--- config.mk ---
export PLATFORM = ihp-sg13g2
export DESIGN_NAME = axi4s_traffic_gen_flat
export DESIGN_NICKNAME = d
export VERILOG_FILES = /design/src/rtl/axi4s_traffic_gen_if.sv /design/src/rtl/axi4s_traffic_gen.sv /design/src/flat_wrapper.sv
export SDC_FILE = /design/constraint.sdc
export NUM_CORES = 1
export LEC_CHECK = 0
export BUFFER_PORTS_ARGS = -buffer_cell sg13g2_buf_1
export CAP_MARGIN = 20
export CORE_AREA = 18 18 265 317
export CTS_CLUSTER_SIZE = 6
export DETAILED_ROUTE_END_ITERATION = 7
export DIE_AREA = 0 0 283 335
export GPL_TIMING_DRIVEN = 0
export PLACE_DENSITY_LB_ADDON = 0.12
export SETUP_SLACK_MARGIN = 0.5
export SYNTH_ARGS = -nofsm -noshare
export SYNTH_HDL_FRONTEND = slang
export SYNTH_SLANG_ARGS = --single-unit
--- constraint.sdc ---
create_clock -name clk -period 2.04 [get_ports clk]
set_clock_uncertainty 0.1 [all_clocks]
set_input_delay 0.204 -clock clk [delete_from_list [all_inputs] [get_ports clk]]
set_output_delay 0.204 -clock clk [all_outputs]
set_load 0.02 [all_outputs]
--- src/rtl/axi4s_traffic_gen_if.sv ---
// AXI4-Stream bus bundle between the traffic generator (master) and its sink (slave).
interface axi4s_traffic_gen_if #(
  parameter int TDATA_WIDTH_P = 32,
  parameter int TSTRB_WIDTH_P = TDATA_WIDTH_P / 8,
  parameter int TID_WIDTH_P   = 2,
  parameter int TDEST_WIDTH_P = 2
);
  logic                     tvalid;
  logic                     tready;
  logic [TDATA_WIDTH_P-1:0] tdata;
  logic [TSTRB_WIDTH_P-1:0] tstrb;
  logic [TSTRB_WIDTH_P-1:0] tkeep;
  logic                     tlast;
  logic [TID_WIDTH_P-1:0]   tid;
  logic [TDEST_WIDTH_P-1:0] tdest;
  logic                     tuser;

  modport master (
    output tvalid, tdata, tstrb, tkeep, tlast, tid, tdest, tuser,
    input  tready
  );

  modport slave (
    input  tvalid, tdata, tstrb, tkeep, tlast, tid, tdest, tuser,
    output tready
  );
endinterface

--- src/rtl/axi4s_traffic_gen.sv ---
// AXI4-Stream packet generator: counter or LFSR payload, packets sent back-to-back
// until the packet count latched at start is reached. All outputs come from flops.
module axi4s_traffic_gen #(
  parameter int TDATA_WIDTH_P = 32,
  parameter int TSTRB_WIDTH_P = TDATA_WIDTH_P / 8,
  parameter int TID_WIDTH_P   = 2,
  parameter int TDEST_WIDTH_P = 2,
  parameter int LEN_WIDTH_P   = 16
) (
  input  logic                     clk,
  input  logic                     rst,
  input  logic                     cr_start,
  input  logic [1:0]               cr_tdata_type,
  input  logic                     cr_tstrb_type,
  input  logic [LEN_WIDTH_P-1:0]   cr_burst_length,
  input  logic [LEN_WIDTH_P-1:0]   cr_nr_of_packets,
  input  logic [TID_WIDTH_P-1:0]   cr_tid,
  input  logic [TDEST_WIDTH_P-1:0] cr_tdest,
  output logic                     sr_busy,
  output logic [LEN_WIDTH_P-1:0]   sr_packets_sent,
  axi4s_traffic_gen_if.master      axi4s
);
  localparam logic [31:0] LFSR_SEED = 32'hACE1_2345;
  // Right-shifting Galois form of x^32+x^22+x^2+x+1
  localparam logic [31:0] LFSR_TAPS = 32'h8020_0003;

  typedef enum logic {IDLE, SEND} state_t;
  state_t state, state_n;

  logic                     rnd_data_q, rnd_strb_q;
  logic [LEN_WIDTH_P-1:0]   burst_len_q, nr_pkts_q;
  logic [TID_WIDTH_P-1:0]   tid_q;
  logic [TDEST_WIDTH_P-1:0] tdest_q;

  logic [TDATA_WIDTH_P-1:0] beat_cnt, beat_cnt_n;
  logic [LEN_WIDTH_P-1:0]   in_pkt, in_pkt_n, pkt_cnt, pkt_cnt_n;
  logic [31:0]              lfsr, lfsr_n;

  logic                     tvalid_q, tvalid_n, tlast_q, tlast_n, tuser_q, tuser_n;
  logic [TDATA_WIDTH_P-1:0] tdata_q, tdata_n;
  logic [TSTRB_WIDTH_P-1:0] tstrb_q, tstrb_n;

  logic                     load_cfg, payload_upd, accept;
  logic                     rnd_data, rnd_strb;
  logic [LEN_WIDTH_P-1:0]   burst_len;

  function automatic logic [31:0] lfsr_step(input logic [31:0] v);
    return v[0] ? ((v >> 1) ^ LFSR_TAPS) : (v >> 1);
  endfunction

  function automatic logic [TDATA_WIDTH_P-1:0] make_data(input logic rnd,
      input logic [TDATA_WIDTH_P-1:0] idx, input logic [31:0] v);
    logic [TDATA_WIDTH_P-1:0] d;
    d = idx;
    if (rnd)
      for (int b = 0; b < TSTRB_WIDTH_P; b++) d[b*8 +: 8] = v[(b%4)*8 +: 8];
    return d;
  endfunction

  function automatic logic [TSTRB_WIDTH_P-1:0] make_strb(input logic rnd,
      input logic [TSTRB_WIDTH_P-1:0] v);
    logic [TSTRB_WIDTH_P-1:0] s;
    s = '1;
    if (rnd) begin
      s    = v;
      s[0] = 1'b1;
    end
    return s;
  endfunction

  assign accept = tvalid_q & axi4s.tready;

  always_comb begin
    state_n     = state;
    beat_cnt_n  = beat_cnt;
    in_pkt_n    = in_pkt;
    pkt_cnt_n   = pkt_cnt;
    lfsr_n      = lfsr;
    tvalid_n    = tvalid_q;
    tdata_n     = tdata_q;
    tstrb_n     = tstrb_q;
    tlast_n     = tlast_q;
    tuser_n     = tuser_q;
    load_cfg    = 1'b0;
    payload_upd = 1'b0;
    rnd_data    = rnd_data_q;
    rnd_strb    = rnd_strb_q;
    burst_len   = burst_len_q;
    unique case (state)
      IDLE: begin
        if (cr_start && (cr_nr_of_packets != '0)) begin
          state_n     = SEND;
          load_cfg    = 1'b1;
          beat_cnt_n  = '0;
          in_pkt_n    = '0;
          pkt_cnt_n   = '0;
          tvalid_n    = 1'b1;
          payload_upd = 1'b1;
          // First beat is built from the live config, latched on this same edge
          rnd_data    = (cr_tdata_type == 2'd1);
          rnd_strb    = cr_tstrb_type;
          burst_len   = cr_burst_length;
        end
      end
      SEND: begin
        if (accept) begin
          lfsr_n     = lfsr_step(lfsr);
          beat_cnt_n = beat_cnt + TDATA_WIDTH_P'(1);
          if (tlast_q) begin
            in_pkt_n  = '0;
            pkt_cnt_n = pkt_cnt + LEN_WIDTH_P'(1);
            if (pkt_cnt_n == nr_pkts_q) begin
              state_n  = IDLE;
              tvalid_n = 1'b0;
            end
          end else begin
            in_pkt_n = in_pkt + LEN_WIDTH_P'(1);
          end
          payload_upd = tvalid_n;
        end
      end
    endcase
    if (!tvalid_n) begin
      tdata_n = '0;
      tstrb_n = '0;
      tlast_n = 1'b0;
      tuser_n = 1'b0;
    end else if (payload_upd) begin
      tdata_n = make_data(rnd_data, beat_cnt_n, lfsr_n);
      tstrb_n = make_strb(rnd_strb, lfsr_n[TSTRB_WIDTH_P-1:0]);
      tlast_n = (in_pkt_n == burst_len);
      tuser_n = (in_pkt_n == '0);
    end
  end

  always_ff @(posedge clk) begin
    if (rst) begin
      state       <= IDLE;
      lfsr        <= LFSR_SEED;
      beat_cnt    <= '0;
      in_pkt      <= '0;
      pkt_cnt     <= '0;
      rnd_data_q  <= 1'b0;
      rnd_strb_q  <= 1'b0;
      burst_len_q <= '0;
      nr_pkts_q   <= '0;
      tid_q       <= '0;
      tdest_q     <= '0;
      tvalid_q    <= 1'b0;
      tdata_q     <= '0;
      tstrb_q     <= '0;
      tlast_q     <= 1'b0;
      tuser_q     <= 1'b0;
    end else begin
      state    <= state_n;
      lfsr     <= lfsr_n;
      beat_cnt <= beat_cnt_n;
      in_pkt   <= in_pkt_n;
      pkt_cnt  <= pkt_cnt_n;
      tvalid_q <= tvalid_n;
      tdata_q  <= tdata_n;
      tstrb_q  <= tstrb_n;
      tlast_q  <= tlast_n;
      tuser_q  <= tuser_n;
      if (load_cfg) begin
        rnd_data_q  <= rnd_data;
        rnd_strb_q  <= rnd_strb;
        burst_len_q <= burst_len;
        nr_pkts_q   <= cr_nr_of_packets;
        tid_q       <= cr_tid;
        tdest_q     <= cr_tdest;
      end
    end
  end

  assign sr_busy         = (state == SEND);
  assign sr_packets_sent = pkt_cnt;
  assign axi4s.tvalid    = tvalid_q;
  assign axi4s.tdata     = tdata_q;
  assign axi4s.tstrb     = tstrb_q;
  assign axi4s.tkeep     = {TSTRB_WIDTH_P{tvalid_q}};
  assign axi4s.tlast     = tlast_q;
  assign axi4s.tuser     = tuser_q;
  assign axi4s.tid       = tid_q;
  assign axi4s.tdest     = tdest_q;
endmodule

--- src/flat_wrapper.sv ---
// flat-port wrapper written by rule: the top's interface ports become plain ports
module axi4s_traffic_gen_flat 
#(
  parameter int TDATA_WIDTH_P = 32,
  parameter int TSTRB_WIDTH_P = TDATA_WIDTH_P / 8,
  parameter int TID_WIDTH_P   = 2,
  parameter int TDEST_WIDTH_P = 2,
  parameter int LEN_WIDTH_P   = 16
)
  (clk, rst, cr_start, cr_tdata_type, cr_tstrb_type, cr_burst_length, cr_nr_of_packets, cr_tid, cr_tdest, sr_busy, sr_packets_sent, axi4s_tvalid, axi4s_tdata, axi4s_tstrb, axi4s_tkeep, axi4s_tlast, axi4s_tid, axi4s_tdest, axi4s_tuser, axi4s_tready);
  axi4s_traffic_gen_if #(.TDATA_WIDTH_P(TDATA_WIDTH_P), .TSTRB_WIDTH_P(TSTRB_WIDTH_P), .TID_WIDTH_P(TID_WIDTH_P), .TDEST_WIDTH_P(TDEST_WIDTH_P)) axi4s_i ();
  input  logic clk;
  input  logic rst;
  input  logic cr_start;
  input  logic [1:0] cr_tdata_type;
  input  logic cr_tstrb_type;
  input  logic [LEN_WIDTH_P-1:0] cr_burst_length;
  input  logic [LEN_WIDTH_P-1:0] cr_nr_of_packets;
  input  logic [TID_WIDTH_P-1:0] cr_tid;
  input  logic [TDEST_WIDTH_P-1:0] cr_tdest;
  output logic sr_busy;
  output logic [LEN_WIDTH_P-1:0] sr_packets_sent;
  output wire logic [$bits(axi4s_i.tvalid)-1:0] axi4s_tvalid;
  output wire logic [$bits(axi4s_i.tdata)-1:0] axi4s_tdata;
  output wire logic [$bits(axi4s_i.tstrb)-1:0] axi4s_tstrb;
  output wire logic [$bits(axi4s_i.tkeep)-1:0] axi4s_tkeep;
  output wire logic [$bits(axi4s_i.tlast)-1:0] axi4s_tlast;
  output wire logic [$bits(axi4s_i.tid)-1:0] axi4s_tid;
  output wire logic [$bits(axi4s_i.tdest)-1:0] axi4s_tdest;
  output wire logic [$bits(axi4s_i.tuser)-1:0] axi4s_tuser;
  input wire logic [$bits(axi4s_i.tready)-1:0] axi4s_tready;
  assign axi4s_tvalid = axi4s_i.tvalid;
  assign axi4s_tdata = axi4s_i.tdata;
  assign axi4s_tstrb = axi4s_i.tstrb;
  assign axi4s_tkeep = axi4s_i.tkeep;
  assign axi4s_tlast = axi4s_i.tlast;
  assign axi4s_tid = axi4s_i.tid;
  assign axi4s_tdest = axi4s_i.tdest;
  assign axi4s_tuser = axi4s_i.tuser;
  assign axi4s_i.tready = axi4s_tready;
  axi4s_traffic_gen #(.TDATA_WIDTH_P(TDATA_WIDTH_P), .TSTRB_WIDTH_P(TSTRB_WIDTH_P), .TID_WIDTH_P(TID_WIDTH_P), .TDEST_WIDTH_P(TDEST_WIDTH_P), .LEN_WIDTH_P(LEN_WIDTH_P)) u_core (.clk(clk), .rst(rst), .cr_start(cr_start), .cr_tdata_type(cr_tdata_type), .cr_tstrb_type(cr_tstrb_type), .cr_burst_length(cr_burst_length), .cr_nr_of_packets(cr_nr_of_packets), .cr_tid(cr_tid), .cr_tdest(cr_tdest), .sr_busy(sr_busy), .sr_packets_sent(sr_packets_sent), .axi4s(axi4s_i));
endmodule
=== After elaboration in Yosys (flattened, before gate mapping) ===
Index checks and enable logic that the tools add are counted.

* $add $sub $neg: 3
* Equal/unequal tests: 6
* Mux-type cells: 35
* Bitwise gates (word level): 4
* Reduce and logical (&&, ||, !) cells: 5

{| class="wikitable"
|+ Operator list
! operator !! count
|-
| $mux W32 || 6
|-
| $mux W16 || 8
|-
| $pmux W16 S2 || 2
|-
| $pmux W32 S2 || 1
|-
| $add A16 B1 Y16 const B || 2
|-
| $add A32 B1 Y32 const B || 1
|-
| $eq A16 B16 Y1 || 2
|-
| $logic_not A16 Y1 || 1
|-
| $reduce_bool A16 Y1 || 1
|-
| $mux W1 || 14
|-
| $pmux W1 S2 || 3
|-
| $mux W4 || 1
|-
| $ne A2 B2 Y1 const B || 2
|-
| $not A3 Y4 || 1
|-
| $reduce_and A3 Y1 || 1
|-
| $eq A2 B1 Y1 const B || 1
|-
| $ne A2 B1 Y1 const B || 1
|-
| $not A1 Y1 || 2
|-
| $reduce_or A2 Y1 || 1
|-
| $and A1 B1 Y1 || 1
|-
| $logic_and A1 B1 Y1 || 1
|}

* Register bits after elaboration: 174
* Output and inout port bits: 64

=== Depth between registers and ports, before layout ===
Gate-level depths: netlist of the first run.

* Depth in word-level cells: 8
* Mapped depth: 14
* Gate-level depth less buffers: 8

=== Least setup slack after synthesis of the first run ===
OpenSTA, ideal clock, no wires.

* Path type: register to register
* Start point: reg u_core.pkt_cnt[3] (netlist: u_core.sr_packets_sent[3])
* End point: reg u_core.tdata_q[10] (netlist: u_core.axi4s.tdata[10])
* Library setup time: 0.123 ns
* Arrival: 1.733 ns
* Data required time: 1.817 ns
* Path slack: 0.084 ns
* Stages on the path, launching flop included: 14
* Period minus slack after synthesis: 1.956 ns
* Cells stage by stage: dfrbpq_1 > buf_8 > nand4_1 > buf_4 > nor4_2 > and3_1 > xnor2_1 > a221oi_1 > a21o_1 > buf_8 > a21o_1 > buf_4 > buf_4 > a21oi_1

* Word-level cells in the longest chain between the ends: 8
* Elaborated cells on any way between the ends: 10
* Those cells by class: add/sub (1); eq/ne (1); mux (6); bitwise (1); reduce/logical (1)

{| class="wikitable"
|+ Ends and longest elaborated chain
! item !! RTL line !! RTL
|-
| from (decl) || axi4s_traffic_gen.sv:36 || <nowiki>logic [LEN_WIDTH_P-1:0] in_pkt, in_pkt_n, pkt_cnt, pkt_cnt_n;</nowiki>
|-
| from (signal assigned) || axi4s_traffic_gen.sv:159 || <nowiki>pkt_cnt <= pkt_cnt_n;</nowiki>
|-
| $add A16 B1 Y16 (*) || axi4s_traffic_gen.sv:111 || <nowiki>pkt_cnt_n = pkt_cnt + LEN_WIDTH_P'(1);</nowiki>
|-
| $eq A16 B16 Y1 (*) || axi4s_traffic_gen.sv:112 || <nowiki>if (pkt_cnt_n == nr_pkts_q) begin</nowiki>
|-
| $mux W1 (*) || axi4s_traffic_gen.sv:112 ||
|-
| $mux W1 (*) || axi4s_traffic_gen.sv:109 || <nowiki>if (tlast_q) begin</nowiki>
|-
| $mux W1 || axi4s_traffic_gen.sv:106 || <nowiki>if (accept) begin</nowiki>
|-
| $pmux W1 S2 || axi4s_traffic_gen.sv:89 || <nowiki>unique case (state)</nowiki>
|-
| $not A1 Y1 (no line) || - ||
|-
| $reduce_or A2 Y1 (no line) || - ||
|-
| to (signal assigned) || axi4s_traffic_gen.sv:161 || <nowiki>tdata_q <= tdata_n;</nowiki>
|-
| to (decl) || axi4s_traffic_gen.sv:40 || <nowiki>logic [TDATA_WIDTH_P-1:0] tdata_q, tdata_n;</nowiki>
|}

Every way passes the cells marked *; elsewhere a longest branch is shown, timed or not.
A chain may end at the register's enable or synchronous reset.

=== Final worst setup path of the first run ===
* Start point: reg u_core.pkt_cnt[5] (netlist: u_core.sr_packets_sent[5])
* End point: reg u_core.pkt_cnt[13] (netlist: u_core.sr_packets_sent[13])

* Word-level cells in the longest chain between the ends: 4

{| class="wikitable"
|+ Ends and longest elaborated chain
! item !! RTL line
|-
| $add A16 B1 Y16 || axi4s_traffic_gen.sv:111
|-
| $mux W16 || axi4s_traffic_gen.sv:109
|-
| $mux W16 || axi4s_traffic_gen.sv:106
|-
| $pmux W16 S2 || axi4s_traffic_gen.sv:89
|}

Every way passes these cells. The select of a mux whose other input is x is not followed.

==> flow_summary_export.csv, run 1 <==
group,metric,value,unit
final_layout,nNetsFinal,1719,
die,dieHeight,335,um
detailed_routing,route.detailed.drc,0,
die,ios,107,
synthesis,avgSynthCellArea,15.7,sq um
timing,grt_setup_unrepaired,"true",
timing,period_needed,2.26,ns
timing,setup_ws,-0.224,ns
synthesis,synth_area,0.0181,sq mm
clock_tree,cts_buffer_depth,3,
placement,port_buffers,103,
setup_path,cp-startpoint,"u_core.sr_packets_sent[5]",
setup_path,cp-endpoint,"u_core.sr_packets_sent[13]",
global_routing,grt_pass1_vias,9828,
detailed_routing,wire_per_inst,28.7,um
synthesis,synth_top_area_share,47.2,%
synthesis,synthDistinctLibCells,32,
power,power.density,401,mW/mm^2
setup_path,start_kind,"flop",
placement,placed_cells,1493,
status,violations,"fanout limit, setup timing",
synthesis,synth_top_cell_by_area,"dfrbpq_1",
placement,hpwl,37000,um
status,status,"finished with violations",
synthesis,yosysSeqAreaShare,47.2,%
power,leakage,3080,nW
global_routing,track_usage,6.74,%
timing,relSlewSlack,87.4,%
final_layout,final_common_cell,"buf_1",
synthesis,synth_top_flop_cell,"dfrbpq_1",
final_layout,seqCellArea,0.00855,sq mm
global_routing,antenna_found_initial,0,
die,core-area,0.0727,sq mm
global_routing,overflow,0,
timing,max_slew.worst_pin.slew,0.317,ns
detailed_routing,first_iter_violations,429,
timing,drv_fanout,1,
setup_path,required,2.11,ns
timing,setup_tns,-5.68,ns
final_layout,final_cell_mix,"buf_1 (256), tiehi (174), dfrbpq_1 (161), nand2_1 (126), nor2_1 (88)",
detailed_routing,drt-total-wl,48500,um
clock_tree,clk_latency,0.30,ns
setup_path,r2r-end,"u_core.sr_packets_sent[13]",
final_layout,fin_cells,1689,
clock_tree,cts_tree,"built",
worst_hold_path,min_path_type,"in -> reg",
detailed_routing,vias,9450,
setup_path,crit_type,"reg -> reg",
timing,hold_viol,0,
placement,gp_congestion,0.466,
final_layout,area_growth,45.7,%
die,fp.dieW,283,um
die,initial_core_util,24.8,%
clock_tree,cts_max_level,5,
final_layout,insertedDiodeCount,0,
clock_tree,cts_buffers,49,
job,drv_cap,0,
setup_path,worstPathMaxFanout,3,
synthesis,ys_ff_latch,174,
setup_path,reg2reg_from,"u_core.sr_packets_sent[5]",
timing,fmax,442,MHz
timing,slew_violations,0,
global_routing,grt_start_max_net_pins,17,
power,irDropWorstVdd,0.0147,V
global_routing,grt_pass1_wl,72000,um
final_layout,fillers,4722,
setup_path,rrSetupSlack,-0.22,ns
clock_tree,clk_pin_slew,0.02,ns
die,row_count,78,
setup_path,reg2reg_depth,26,
die,die-area,0.0948,sq mm
detailed_routing,first_pass_iters,4,
setup_path,cp.arrival,2.33,ns
detailed_routing,routed_via_density,5.60,
setup_path,crit_path_end_kind,"flop",
synthesis,synthTopCellsByArea,"dfrbpq_1 (47%), mux2_1 (7.3%), nand2_1 (5.9%)",
synthesis,ys_warn_count,1,
detailed_routing,ant_nets,0,
clock_tree,cts_root_buffer,"buf_16",
clock_tree,cts.sinks,174,
final_layout,drive_above_1_share,17.2,%
die,n_tap_cell,0,
final_layout,multi_input_area,0.00891,sq mm
synthesis,netlist_instances,1150,
timing,period_share,111,%
timing,finalSetupViolations,40,
-- state kept, by name (all words and copies together) (netlist names), 2 cells and up --
signal / flops
u_core.axi4s.tstrb: 4
u_core.in_pkt: 16
u_core.axi4s.tdata: 32
u_core.nr_pkts_q: 16
u_core.sr_packets_sent: 16
u_core.beat_cnt: 32
u_core.axi4s.tid: 2
u_core.axi4s.tdest: 2
u_core.lfsr: 32
u_core.burst_len_q: 16
-- what timing repair did --
action | CTS | global route
hold endpoints to repair | 22 | 0
gates resized for setup | 238 | 74
pin swaps | 66 | 33
setup endpoints to repair | 166 | 131
hold buffers | 22 | 0
setup buffers | 83 | 27
-- cell type report --
type | instances | share of cell area, %
plain buffers | 107 | 5.78
clock buffers | 50 | 8.47
clock inverters | 14 | 0.290
inverters | 29 | 0.607
multi-input cells | 839 | 33.8
flip-flops and latches | 174 | 32.5
tie cells | 174 | 4.80
repair buffers | 302 | 13.7
-- synthesized netlist by cell type, types with 6 or more instances --
library cell    n
a21o_1         13
a21oi_1       102
a221oi_1       19
a22oi_1         9
and2_1         56
and3_1         12
and4_1         17
buf_1          87
buf_2          10
buf_8           7
dfrbpq_1      174
inv_1          29
mux2_1         73
nand2_1       146
nand2b_1       47
nand3_1        40
nand3b_1        6
nand4_1        30
nor2_1        101
nor2b_1        25
nor3_1         23
nor4_1         11
o21ai_1        68
or3_1           6
xnor2_1        18
-- cells by family after synthesis --
logic type	share of synthesized area, %
compound gates	11.5
xor+xnor	1.85
buf+inv	6.03
flops	47.2
mux	7.33
other cells	0.0402
simple gates	26.0
-- worst max-delay path, cell delays in order (launching register included) --
cell and delay [ns]:
dfrbpq_2 0.19, buf_8 0.07, nand4_1 0.11, buf_2 0.11
buf_2 0.08, nor4_2 0.10, buf_1 0.10, buf_1 0.06
buf_1 0.06, buf_1 0.06, buf_1 0.07, buf_1 0.06
buf_1 0.06, buf_1 0.06, buf_1 0.06, buf_1 0.06
buf_1 0.06, buf_1 0.07, buf_2 0.08, buf_2 0.07
buf_2 0.06, buf_1 0.06, buf_1 0.06, buf_1 0.06
buf_1 0.07, a22oi_1 0.05, nor2_1 0.06
-- routing by layer --
metal   up-vias  share of wire, %  wire length (um)  global-route usage (%)
Metal1     4993                 -                 -                       -
Metal2     4289                53             25500                    16.5
Metal3      168                45             22000                    11.0
Metal4        0               2.1              1040                 0.00910
Metal5        -                 0                 0                       0
-- worst min-delay path by stage --
stage	from	endpoint	slack, ns	cells after the start
2_1_floorplan	u_core.nr_pkts_q[10]	u_core.nr_pkts_q[10]	0.19	2
3_3_place_gp	u_core.axi4s.tdata[5]	u_core.axi4s.tdata[5]	0.18	2
3_5_place_dp	u_core.axi4s.tstrb[0]	u_core.axi4s.tstrb[0]	0.18	2
4_1_cts	cr_nr_of_packets[3]	u_core.nr_pkts_q[3]	0.002	3
5_1_grt	cr_nr_of_packets[3]	u_core.nr_pkts_q[3]	0.03	3
6_report	cr_burst_length[0]	u_core.burst_len_q[0]	0.04	3
-- per-stage QoR --
| step | utilization [%] | hold WS (ns) | power, mW | instance area (sq um) | worst slack (ns) |
|---|---|---|---|---|---|
| global route | 36.2 | 0.0254 | 10.9 | 26300 | -0.374 |
| CTS | 35.2 | 0.00209 | 10.6 | 25600 | -0.146 |
| finish | 36.2 | 0.0364 | 10.6 | 26300 | -0.224 |
| floorplan | - | 0.185 | 5.13 | 19500 | 0.189 |
| detailed placement | 28.5 | 0.183 | 5.38 | 20700 | -0.986 |
| global placement | 27.8 | 0.178 | 5.34 | 20200 | -0.654 |
-- power breakdown --
group | internal, mW | switching [mW]
logic | 0.475 | 0.460
registers | 4.69 | 0.0319
clock network | 3.50 | 1.40
No activity file was read; power rests on OpenSTA's default activity.
==> run 2: changes to the inputs <==
--- a/config.mk
+++ b/config.mk
@@ -12,6 +12,7 @@
 export DETAILED_ROUTE_END_ITERATION = 7
 export DIE_AREA = 0 0 283 335
 export GPL_TIMING_DRIVEN = 0
+export MAX_ROUTING_LAYER = Metal4
 export PLACE_DENSITY_LB_ADDON = 0.12
 export SETUP_SLACK_MARGIN = 0.5
 export SYNTH_ARGS = -nofsm -noshare
==> run 2 against run 1 <==
The run still ends with fanout limit, setup timing unresolved. Worst setup slack lost 0.018 ns. Die area is the same. Global-route usage grew 2.6 points. Clock power is essentially flat. Critical path depth is the same. Hold slack gained 0.0058 ns. Cell count is the same. Utilization grew 0.20 points. Via count shrank 0.41%. Wire length grew 0.20%. Sequential share of layout area shrank 0.18 points.
==> flow_summary_export.csv, run 2 (synthesis results as in run 1) <==
group,metric,value,unit
setup_path,cp.arrival,2.35,ns
timing,grt_setup_unrepaired,"true",
final_layout,area_growth,46.5,%
clock_tree,clk_pin_slew,0.02,ns
detailed_routing,routed_via_density,5.57,
clock_tree,cts_max_level,5,
clock_tree,cts_buffers,49,
setup_path,worstPathMaxFanout,3,
clock_tree,cts_buffer_depth,3,
detailed_routing,first_iter_violations,461,
setup_path,crit_path_end_kind,"flop",
global_routing,track_usage,9.33,%
final_layout,nNetsFinal,1719,
status,violations,"fanout limit, setup timing",
timing,setup_ws,-0.242,ns
placement,hpwl,37000,um
clock_tree,cts.sinks,174,
detailed_routing,drt-total-wl,48600,um
placement,place_area,0.0207,sq mm
global_routing,grt_start_max_net_pins,17,
global_routing,antenna_found_initial,0,
timing,hold_viol,0,
global_routing,grt_pass1_vias,9891,
die,initial_core_util,24.8,%
status,status,"finished with violations",
placement,gp_congestion,0.576,
timing,drv_fanout,1,
detailed_routing,first_pass_iters,7,
timing,period_needed,2.28,ns
setup_path,crit_type,"reg -> reg",
job,drv_cap,0,
final_layout,fillers,4714,
timing,whs,0.0421,ns
detailed_routing,route.detailed.drc,0,
timing,relSlewSlack,87.1,%
die,fp.dieW,283,um
timing,fmax,438,MHz
final_layout,final_cell_mix,"buf_1 (253), tiehi (174), dfrbpq_1 (161), nand2_1 (116), nor2_1 (81)",
die,row_count,78,
final_layout,final_common_cell,"buf_1",
timing,period_share,112,%
final_layout,insertedDiodeCount,0,
clock_tree,cts_tree,"built",
timing,slew_violations,0,
global_routing,grt_pass1_wl,72000,um
power,irDropWorstVdd,0.0146,V
setup_path,start_kind,"flop",
worst_hold_path,min_path_type,"in -> reg",
setup_path,required,2.11,ns
die,dieHeight,335,um
clock_tree,cts_root_buffer,"buf_16",
placement,port_buffers,103,
global_routing,overflow,0,
die,ios,107,
detailed_routing,wire_per_inst,28.8,um
die,n_tap_cell,0,
timing,max_slew.worst_pin.slew,0.324,ns
timing,finalSetupViolations,40,
detailed_routing,ant_nets,0,
die,core-area,0.0727,sq mm
power,leakage,3070,nW
die,die-area,0.0948,sq mm
power,power.density,399,mW/mm^2
clock_tree,clk_latency,0.30,ns
final_layout,drive_above_1_share,18.8,%
final_layout,stdcell_area,0.0265,sq mm
detailed_routing,vias,9411,
-- run 2: changes by cell type in the layout (fill, tap and decap cells not counted), moves of 2 or more --
cell	change
nor2_2	+7
nand2_1	-10
nand2_2	+10
buf_16	+2
buf_1	-3
buf_8	-2
a21oi_1	-6
buf_2	+3
a21oi_2	+6
nor2_1	-7
-- run 2: final cells by class --
class                   instances  area [sq um]  share of cell area (%)
clock inverters                14          76.2                   0.288
plain buffers                 107          1550                    5.84
flip-flops and latches        174          8550                    32.3
clock buffers                  50          2230                    8.43
multi-input cells             839          9000                    34.0
tie cells                     174          1260                    4.77
inverters                      29           160                   0.603
repair buffers                302          3640                    13.8
-- run 2: path summary, 6_finish.rpt --
path / from / to / slack [ns] / depth (start not counted)
setup / recovery: u_core.sr_packets_sent[5] / u_core.sr_packets_sent[13] / -0.24 / 26
setup reg to reg: u_core.sr_packets_sent[5] / u_core.sr_packets_sent[13] / -0.24 / 26
hold / removal: cr_nr_of_packets[3] / u_core.nr_pkts_q[3] / 0.04 / 3
hold reg to reg: u_core.axi4s.tdata[4] / u_core.axi4s.tdata[4] / 0.18 / 2
-- run 2: where the power goes --
group / internal (mW) / switching [mW]
Combinational: 0.482 / 0.463
Sequential: 4.69 / 0.0323
Clock: 3.50 / 1.40
-- run 2: per-stage QoR --
step	total power, mW	instances	setup TNS (ns)	worst slack (ns)	utilization [%]
after floorplan	5.13	1323	0	0.189	-
after global placement	5.34	1426	-42.27	-0.654	27.8
after detailed placement	5.38	1493	-72.11	-0.986	28.5
after CTS	10.6	1662	-4.75	-0.146	35.2
after global routing	10.9	1689	-11.83	-0.360	36.4
final	10.6	1689	-5.73	-0.242	36.4
-- run 2: critical path: stages, from the launching register on --
cell and delay (ns):
dfrbpq_2 0.19, buf_8 0.07, nand4_1 0.11, buf_2 0.12, buf_2 0.08, nor4_2 0.10
buf_1 0.10, buf_1 0.06, buf_1 0.06, buf_1 0.06, buf_1 0.07, buf_1 0.07
buf_1 0.07, buf_1 0.06, buf_1 0.06, buf_1 0.07, buf_1 0.06, buf_1 0.08
buf_2 0.08, buf_2 0.07, buf_2 0.07, buf_2 0.07, buf_2 0.06, buf_1 0.06
buf_1 0.06, a22oi_1 0.05, nor2_1 0.06
-- run 2: timing repair --
action | CTS | global route
resized for setup | 238 | 103
endpoints found under the hold margin | 22 | 0
endpoints found under the setup margin | 166 | 130
setup buffers | 83 | 27
cloned | 0 | 0
pin swaps | 66 | 35
hold buffers | 22 | 0
-- run 2: metal layers --
| metal | vias to the layer above | global-route usage [%] | routed length, um |
|---|---|---|---|
| Metal5 | - | - | 0 |
| Metal4 | 0 | 0.00910 | 1070 |
| Metal3 | 151 | 11.0 | 21900 |
| Metal2 | 4263 | 16.5 | 25700 |
| Metal1 | 4997 | - | - |
==> run 3: changes to the inputs <==
==> constraint.sdc (replaced) <==
create_clock -name clk -period 2.04 [get_ports clk]
set_clock_uncertainty 0.1 [all_clocks]
set_input_delay 0.102 -clock clk [delete_from_list [all_inputs] [get_ports clk]]
set_output_delay 0.102 -clock clk [all_outputs]
set_load 0.02 [all_outputs]
==> run 3 against run 2 <==
The flow still finishes with violations (fanout limit, setup timing). Utilization rose by 0.47 points. Register-to-register slack got worse by 0.11 ns. Worst setup slack got worse by 0.11 ns. First-iteration DRC count fell by 6.7%. Critical endpoint is now u_core.sr_packets_sent[7]. Largest power group unchanged.
==> flow_summary_export.csv, run 3 (synthesis results as in run 1) <==
group,metric,value,unit
power,p_comb_share,8.9,%
global_routing,grt_pass1_vias,9996,
setup_path,crit_type,"reg -> reg",
die,core-area,0.0727,sq mm
timing,relSlewSlack,87.2,%
final_layout,fin_util,36.9,%
detailed_routing,first_pass_iters,4,
timing,grt_setup_unrepaired,"true",
die,die-area,0.0948,sq mm
timing,slew_violations,0,
worst_hold_path,holdCritStartpoint,"cr_burst_length[14]",
final_layout,final_common_cell,"buf_1",
detailed_routing,route.metal4.wl,752,um
global_routing,track_usage,9.42,%
die,initial_core_util,24.8,%
die,n_tap_cell,0,
power,p_int,8.68,mW
die,fp.dieW,283,um
detailed_routing,metal3WireLength,20200,um
detailed_routing,drt-total-wl,49100,um
placement,port_buffers,103,
die,row_count,78,
clock_tree,cts_root_buffer,"buf_16",
die,ios,107,
final_layout,final_cell_mix,"buf_1 (277), tiehi (174), dfrbpq_1 (163), nand2_1 (132), buf_16 (77)",
status,violations,"fanout limit, setup timing",
power,swShare,17.8,%
clock_tree,cts_tree,"built",
timing,period_needed,2.39,ns
clock_tree,cts_max_level,5,
setup_path,cp.arrival,2.47,ns
timing,period_share,117,%
worst_hold_path,min_path_type,"in -> reg",
clock_tree,cts_buffers,49,
timing,hold_viol,0,
power,p_seq_share,44.7,%
setup_path,crit_path_end_kind,"flop",
power,irDropWorstVdd,0.00645,V
global_routing,antenna_found_initial,0,
placement,hpwl,37000,um
placement,gp_congestion,0.570,
status,status,"finished with violations",
timing,setup_ws,-0.352,ns
detailed_routing,route.detailed.drc,0,
timing,fmax,418,MHz
worst_hold_path,hold_end,"u_core.burst_len_q[14]",
setup_path,cp-startpoint,"u_core.sr_packets_sent[3]",
clock_tree,cts.sinks,174,
detailed_routing,ant_nets,0,
global_routing,grt_pass1_wl,72600,um
setup_path,required,2.12,ns
setup_path,rrSetupSlack,-0.35,ns
timing,finalSetupViolations,40,
global_routing,grt_start_max_net_pins,17,
power,switchingPower,1.88,mW
final_layout,nNetsFinal,1758,
detailed_routing,first_iter_violations,430,
job,drv_cap,0,
setup_path,reg2reg_depth,26,
setup_path,r2r-end,"u_core.sr_packets_sent[7]",
final_layout,area_growth,48.4,%
detailed_routing,vias,9543,
global_routing,overflow,0,
setup_path,worstPathMaxFanout,2,
power,leakage,3050,nW
setup_path,reg2reg_from,"u_core.sr_packets_sent[3]",
final_layout,drive_above_1_share,17.7,%
power,p_total,10.6,mW
die,dieHeight,335,um
detailed_routing,wl_metal2,28200,um
clock_tree,cts_buffer_depth,3,
setup_path,start_kind,"flop",
power,p_clk_share,46.4,%
detailed_routing,routed_via_density,5.52,
worst_hold_path,min_path_cells,3,
clock_tree,clk_pin_slew,0.02,ns
power,power.density,394,mW/mm^2
timing,max_slew.worst_pin.slew,0.321,ns
timing,drv_fanout,1,
final_layout,insertedDiodeCount,0,
clock_tree,clk_latency,0.30,ns
detailed_routing,wire_per_inst,28.4,um
-- run 3: cell types whose count changed in the layout (fill, tap and decap cells not counted), sizes merged --
cell / change
buf: +26
dlygate4sd3: +13
-- run 3: stage by stage --
stage	instances	setup WS (ns)	TNS (ns)	instance area (sq um)	hold slack (ns)
global placement	1426	-1.03	-51.58	20200	0.171
finish	1728	-0.352	-6.33	26800	0.0381
global route	1728	-0.452	-11.93	26800	0.0217
floorplan	1323	0.189	0	19500	0.108
CTS	1684	-0.171	-4.48	25900	0.00336
detailed placement	1493	-1.02	-72.89	20700	0.172
-- run 3: critical path: stages, from the launching register on --
cell	delay (ns)
dfrbpq_2	0.19
buf_8	0.07
and4_1	0.15
buf_2	0.08
nand4_1	0.13
buf_1	0.10
buf_1	0.06
buf_2	0.07
buf_1	0.07
buf_1	0.07
buf_1	0.07
buf_1	0.06
buf_1	0.07
buf_1	0.07
buf_1	0.06
buf_1	0.06
buf_1	0.06
buf_1	0.07
buf_1	0.07
buf_1	0.07
buf_1	0.06
buf_1	0.07
buf_1	0.07
buf_2	0.08
a21o_1	0.12
a21oi_2	0.07
nor2_1	0.04
-- run 3: power groups by stage --
stage	logic [mW]	clock network, mW	registers (mW)
3_5_place_dp	0.628	0	4.75
3_3_place_gp	0.590	0	4.75
5_1_grt	1.03	5.15	4.72
2_1_floorplan	0.379	0	4.75
4_1_cts	0.888	5.00	4.72
6_report	0.943	4.90	4.72
-- run 3: worst max-delay path by stage --
stage | to | slack, ns
final | u_core.sr_packets_sent[7] | -0.35
after floorplan | u_core.axi4s.tstrb[0] | 0.19
after global routing | u_core.sr_packets_sent[7] | -0.45
after detailed placement | u_core.nr_pkts_q[15] | -1.02
after global placement | u_core.axi4s.tlast | -1.03
after CTS | u_core.sr_packets_sent[7] | -0.17
-- run 3: repair_timing --
action                                  in CTS  in global routing
setup buffers                               92                 44
pin swaps                                   56                 50
hold buffers                                35                  0
endpoints found under the setup margin     170                118
endpoints found under the hold margin       35                  0
gates resized for setup                    242                 94
-- run 3: metal layers --
layer,share of wire [%],global-route usage [%],up-vias
Metal1,-,-,5068
Metal2,57,17.8,4343
Metal3,41,10.2,132
Metal4,1.5,0,0
Metal5,0,-,-
-- run 3: area by class of cell --
class | instances | area [sq um]
flip-flops and latches | 174 | 8540
tie cells | 174 | 1260
plain buffers | 107 | 1610
multi-input cells | 839 | 8950
clock inverters | 14 | 76.2
clock buffers | 50 | 2230
inverters | 29 | 160
fillers | 4682 | 45900
repair buffers | 341 | 3980
